File: src/rtl/mem_stage_controller.sv
// MEM-stage access sequencer: issues one req/ack access per EX/MEM instruction,
// lane-aligns store data, extracts/extends load data and stalls until complete.
module mem_stage_controller #(
  parameter int unsigned TIMEOUT = 16
) (
  input  logic        clock,
  input  logic        reset,
  input  logic [31:0] address,
  input  logic [31:0] writeData,
  input  logic [3:0]  memWrite,
  input  logic        memRead,
  input  logic [1:0]  memReadWidth,
  input  logic        memAck,
  input  logic [31:0] memRdata,
  output logic        memReq,
  output logic [31:0] memAddr,
  output logic [3:0]  memWe,
  output logic [31:0] memWdata,
  output logic        stall,
  output logic [31:0] readData,
  output logic        readValid,
  output logic        accessError
);

  localparam int unsigned CW = (TIMEOUT > 1) ? $clog2(TIMEOUT) : 1;

  typedef enum logic [1:0] {IDLE, ACCESS, DONE} state_e;

  state_e          state_q;
  logic [CW-1:0]   cnt_q;
  logic [1:0]      width_q;
  logic [1:0]      off_q;
  logic            load_q;

  logic        is_store;
  logic        pending;
  logic        word_acc;
  logic        half_acc;
  logic        bad_pat;
  logic        misaligned;
  logic        aligned;
  logic [31:0] shifted;
  logic [31:0] rd_ext;

  always_comb begin
    is_store   = (memWrite != '0);
    pending    = is_store | memRead;
    word_acc   = is_store ? (memWrite == 4'b1111) : (memReadWidth == 2'b00);
    half_acc   = is_store ? (memWrite == 4'b0011) : (memReadWidth == 2'b01);
    bad_pat    = is_store & ~((memWrite == 4'b1111) | (memWrite == 4'b0011) |
                              (memWrite == 4'b0001));
    misaligned = pending & (bad_pat | (word_acc & (address[1:0] != 2'b00)) |
                            (half_acc & address[0]));
    aligned    = pending & ~misaligned;
  end

  always_comb begin
    shifted = memRdata >> {off_q, 3'b000};
    unique case (width_q)
      2'b00:   rd_ext = shifted;
      2'b01:   rd_ext = {{16{shifted[15]}}, shifted[15:0]};
      2'b10:   rd_ext = {{24{shifted[7]}}, shifted[7:0]};
      default: rd_ext = {24'h000000, shifted[7:0]};
    endcase
  end

  // Gated by reset so the pipeline is never frozen while reset is held.
  assign stall = reset & (((state_q == IDLE) & aligned) | (state_q == ACCESS));

  always_ff @(posedge clock or negedge reset) begin
    if (!reset) begin
      state_q     <= IDLE;
      cnt_q       <= '0;
      width_q     <= '0;
      off_q       <= '0;
      load_q      <= 1'b0;
      memReq      <= 1'b0;
      memAddr     <= '0;
      memWe       <= '0;
      memWdata    <= '0;
      readData    <= '0;
      readValid   <= 1'b0;
      accessError <= 1'b0;
    end else begin
      readValid   <= 1'b0;
      accessError <= 1'b0;
      unique case (state_q)
        IDLE: begin
          if (misaligned) begin
            accessError <= 1'b1;
          end else if (aligned) begin
            memAddr  <= {address[31:2], 2'b00};
            memWe    <= is_store ? (memWrite << address[1:0]) : '0;
            memWdata <= writeData << {address[1:0], 3'b000};
            width_q  <= memReadWidth;
            off_q    <= address[1:0];
            load_q   <= ~is_store;
            memReq   <= 1'b1;
            cnt_q    <= '0;
            state_q  <= ACCESS;
          end
        end
        ACCESS: begin
          if (memAck) begin
            memReq  <= 1'b0;
            memWe   <= '0;
            if (load_q) begin
              readData  <= rd_ext;
              readValid <= 1'b1;
            end
            state_q <= DONE;
          end else if (cnt_q == CW'(TIMEOUT - 1)) begin
            memReq      <= 1'b0;
            memWe       <= '0;
            accessError <= 1'b1;
            readData    <= '0;
            state_q     <= DONE;
          end else begin
            cnt_q <= cnt_q + CW'(1);
          end
        end
        DONE: begin
          state_q <= IDLE;
        end
        default: begin
          state_q <= IDLE;
        end
      endcase
    end
  end

endmodule

File: config.mk
export PLATFORM = ihp-sg13g2
export DESIGN_NAME = mem_stage_controller
export DESIGN_NICKNAME = d
export VERILOG_FILES = /design/src/rtl/mem_stage_controller.sv
export SDC_FILE = /design/constraint.sdc
export NUM_CORES = 1
export LEC_CHECK = 0
export BUFFER_PORTS_ARGS = -buffer_cell sg13g2_buf_4
export CAP_MARGIN = 20
export CORE_ASPECT_RATIO = 0.5
export CORE_MARGIN = 18
export CORE_UTILIZATION = 56
export CTS_CLUSTER_DIAMETER = 30
export DETAILED_ROUTE_END_ITERATION = 7
export GPL_TIMING_DRIVEN = 0
export PLACE_DENSITY = 0.85
export SYNTH_ARGS = -nofsm -noshare
export SYNTH_HDL_FRONTEND = slang
export SYNTH_SLANG_ARGS = --single-unit
File: constraint.sdc
create_clock -name clock -period 1.8 [get_ports clock]
set_input_delay 0.18 -clock clock [delete_from_list [all_inputs] [get_ports clock]]
set_output_delay 0.18 -clock clock [all_outputs]
set_load 0.02 [all_outputs]
==> run summary <==
CTS Sinks - 112
Post-DP HPWL - 21.9 mm
DR pass1 iterations - 4
Multi-input combinational cell area - 4200 um^2
Routing usage on Metal4 - 0.692%
Later-pin clock latency in the skew report - 0.30 ns
Num CTS Buffers - 17
Ports - 210
Worst path max stage delay - 0.23 ns
Initial antenna violation count - 0
N_taps - 0
Post-synth top flop - dfrbpq_1
Synth Register Bits - 112
DR vias - 4985
Max-slew violations - 0
CTS Hold Bufs - 0
Synth top area cells - dfrbpq_1 52%, mux2_2 12%, mux2_1 5.3%, a21oi_1 4.2%, buf_16 3.4%
Kind of critical path - in2reg
Die X-Extent - 230 um
Metal2 Use GR - 29.6%
Sequential area share after synthesis - 52.1%
Via density - 6.25
Metal3 Resource Use GR - 17.5%
Area of the die - 30600 um^2
CP top delay family - buffers and inverters
Routed WL per cell - 33.5 um
Gr busiest metal - Metal2
Setup crit start kind - primary input
Hold Vio Cnt, Final - 0
CP Max Fanout - 8
Number of diodes - 0
Routed length on Metal2 - 14.2 mm
Storage element area - 5490 um^2
Fmax - 597 MHz
FF-to-FF path depth - 10
CP Capture Type - flop
Setup violations, final - 0
Largest net degree at the start of global routing - 17
Tot GR Track Use - 11.6%
Final core utilization - 80.0%
Vias in the first global route - 5265
Synth Cell Area - 10500 um^2
Layout cell share with drive strength beyond 1 - 40.0%
Worst Hold Class - in2reg
Leakage power figure - 0.380 uW
Req. time, crit path - 1.98 ns
Worst VDD drop - 12.5 mV
CTS Buffer Depth - 2
Clock-pin slew of the registers on the worst-case setup and hold paths - 0.03 ns
Synth area leader - dfrbpq_1
Worst Max-Slew Pin Slew - 0.273 ns
Core area - 18300 um^2
TNS Setup - 0 ns
Metal3 routed WL - 11.3 mm
Unrepaired setup endpoints after global routing - no
Max-fanout violation count - 1
Hold slack - 0.0759 ns
TritonCTS clock tree - done
Gp weighted congestion - 0.562
Final net count - 906
Fillers - 693
CP Depth - 12
Synth Area per Inst - 20.1 um^2
Crit-path cells - buf_2 > buf_1 > nor2_2 > buf_2 > a221oi_1 > buf_4 > nor2_2 > buf_16 > buf_4 > buf_16 > buf_1 > mux2_2
Outcome - finished, violations left
DP Worst Slack - -0.637 ns
Row cnt - 25
Chip Height - 133 um
Post_cts resized - 2
Power Total - 10300 uW
# Max-Cap Violations - 0
Iter 0 DRT Violations - 430
Min Tclk post-route - 1.68 ns
Distinct cells, synth - 31
Pwr Density - 702 nW/um^2
Setup ws final - 0.124 ns
Initial core utilization - 57.6%
Synth top area share - 52.1%
Syn. warnings - 1
Worst Path Arrival - 1.85 ns
Area Overhead vs Synth - 38.9%
Most frequent cell after synthesis - dfrbpq_1
Drc violations - 0
Slowest CP cell - mux2_2
Synth cell count leaders - 112 x dfrbpq_1, 63 x mux2_2, 49 x a21oi_1
WHS Path Cells - 3
IO buf count - 202
Clock root cell - buf_8
Syn Inst Count - 524
# Post-CTS Setup Buffers - 0
Drt total wl - 26.8 mm
Final Cycle Share - 93.1%
Max-slew headroom - 89.1%
Metal4 wire len - 1.19 mm
Grt total ovfl - 0
H-tree depth - 4
Failing checks - max-fanout violations
Routed Antenna Nets - 0
First-pass GRT wire length - 40.0 mm
Buf/Inv on CP - 8
Fin Clk Skew - 0.00553 ns
## routing by layer
layer	vias up	share of wire, %
Metal1	2470	-
Metal2	2328	53
Metal3	179	42
Metal4	8	4.4
Metal5	-	0.16
## sequential cells by signal (all words and copies together), names as in the netlist
signal	flops
accessError	1
state_q	2
off_q	2
memWe	4
readData	32
load_q	1
memReq	1
width_q	2
cnt_q	4
memAddr	30
memWdata	32
readValid	1
## worst min-delay path: stages
cell and delay, ns:
buf_4 0.06, nand3_1 0.04, a21oi_1 0.05
## where the power goes
| part | switching [uW] | total, uW | internal (uW) |
|---|---|---|---|
| Sequential | 370 | 4980 | 4610 |
| Combinational | 1470 | 3270 | 1800 |
| Clock | 693 | 2020 | 1330 |
| Total | 2530 | 10300 | 7740 |
## worst paths after layout
path | from | to | slack, ns
worst max-delay path | address[1] | memAddr[11] | 0.12
worst min-delay path | memRdata[31] | readData[31] | 0.08
worst max register to register | off_q[0] | readData[21] | 0.12
worst min register to register | readData[7] | readData[7] | 0.31
max in group asynchronous | reset | memAddr[6] | 0.83
min in group asynchronous | reset | readData[28] | 0.40
## placed cells by master, fill, tap and decap left out
cell type,instances
buf_1,65
mux2_2,63
nor2b_1,18
a22oi_1,30
buf_4,206
inv_1,25
nand3_1,2
o21ai_1,38
nor3_1,3
nand4_1,2
nor2_2,2
nor2_1,19
buf_2,16
buf_16,24
nand2_1,42
nand2b_1,7
a221oi_1,1
a21o_1,1
nor3_2,2
nand3b_1,1
tielo,2
mux4_1,4
or3_2,1
a21oi_1,49
buf_8,4
mux2_1,31
and3_1,1
nor4_1,3
and2_1,23
or2_2,1
dfrbpq_1,112
## final cells by class
type,instances,share of cell area (%)
buffer,42,4.78
clock buffer,17,5.12
inverter,25,0.930
multi-input combinational,344,28.7
sequential,112,37.5
tie,2,0.0992
timing repair buffer,256,22.9
## through the flow
step / instance area (um^2) / std cells
after global placement: 13500 / 727
after global routing: 14600 / 798
after CTS: 14600 / 798
final: 14600 / 798
after floorplan: 10500 / 525
after detailed placement: 13900 / 781
## kinds of logic (layout without fill, tap and decap cells)
logic type	after synthesis	in the layout	share of synthesized area, %
AO/OA/AOI/OAI	119	119	10.8
multiplexers	98	98	18.7
buffers and inverters	67	340	7.93
other	1	2	0.0689
AND/OR/NAND/NOR	127	127	10.3
flip-flops	112	112	52.1
Power figures use the tool's default switching activity.
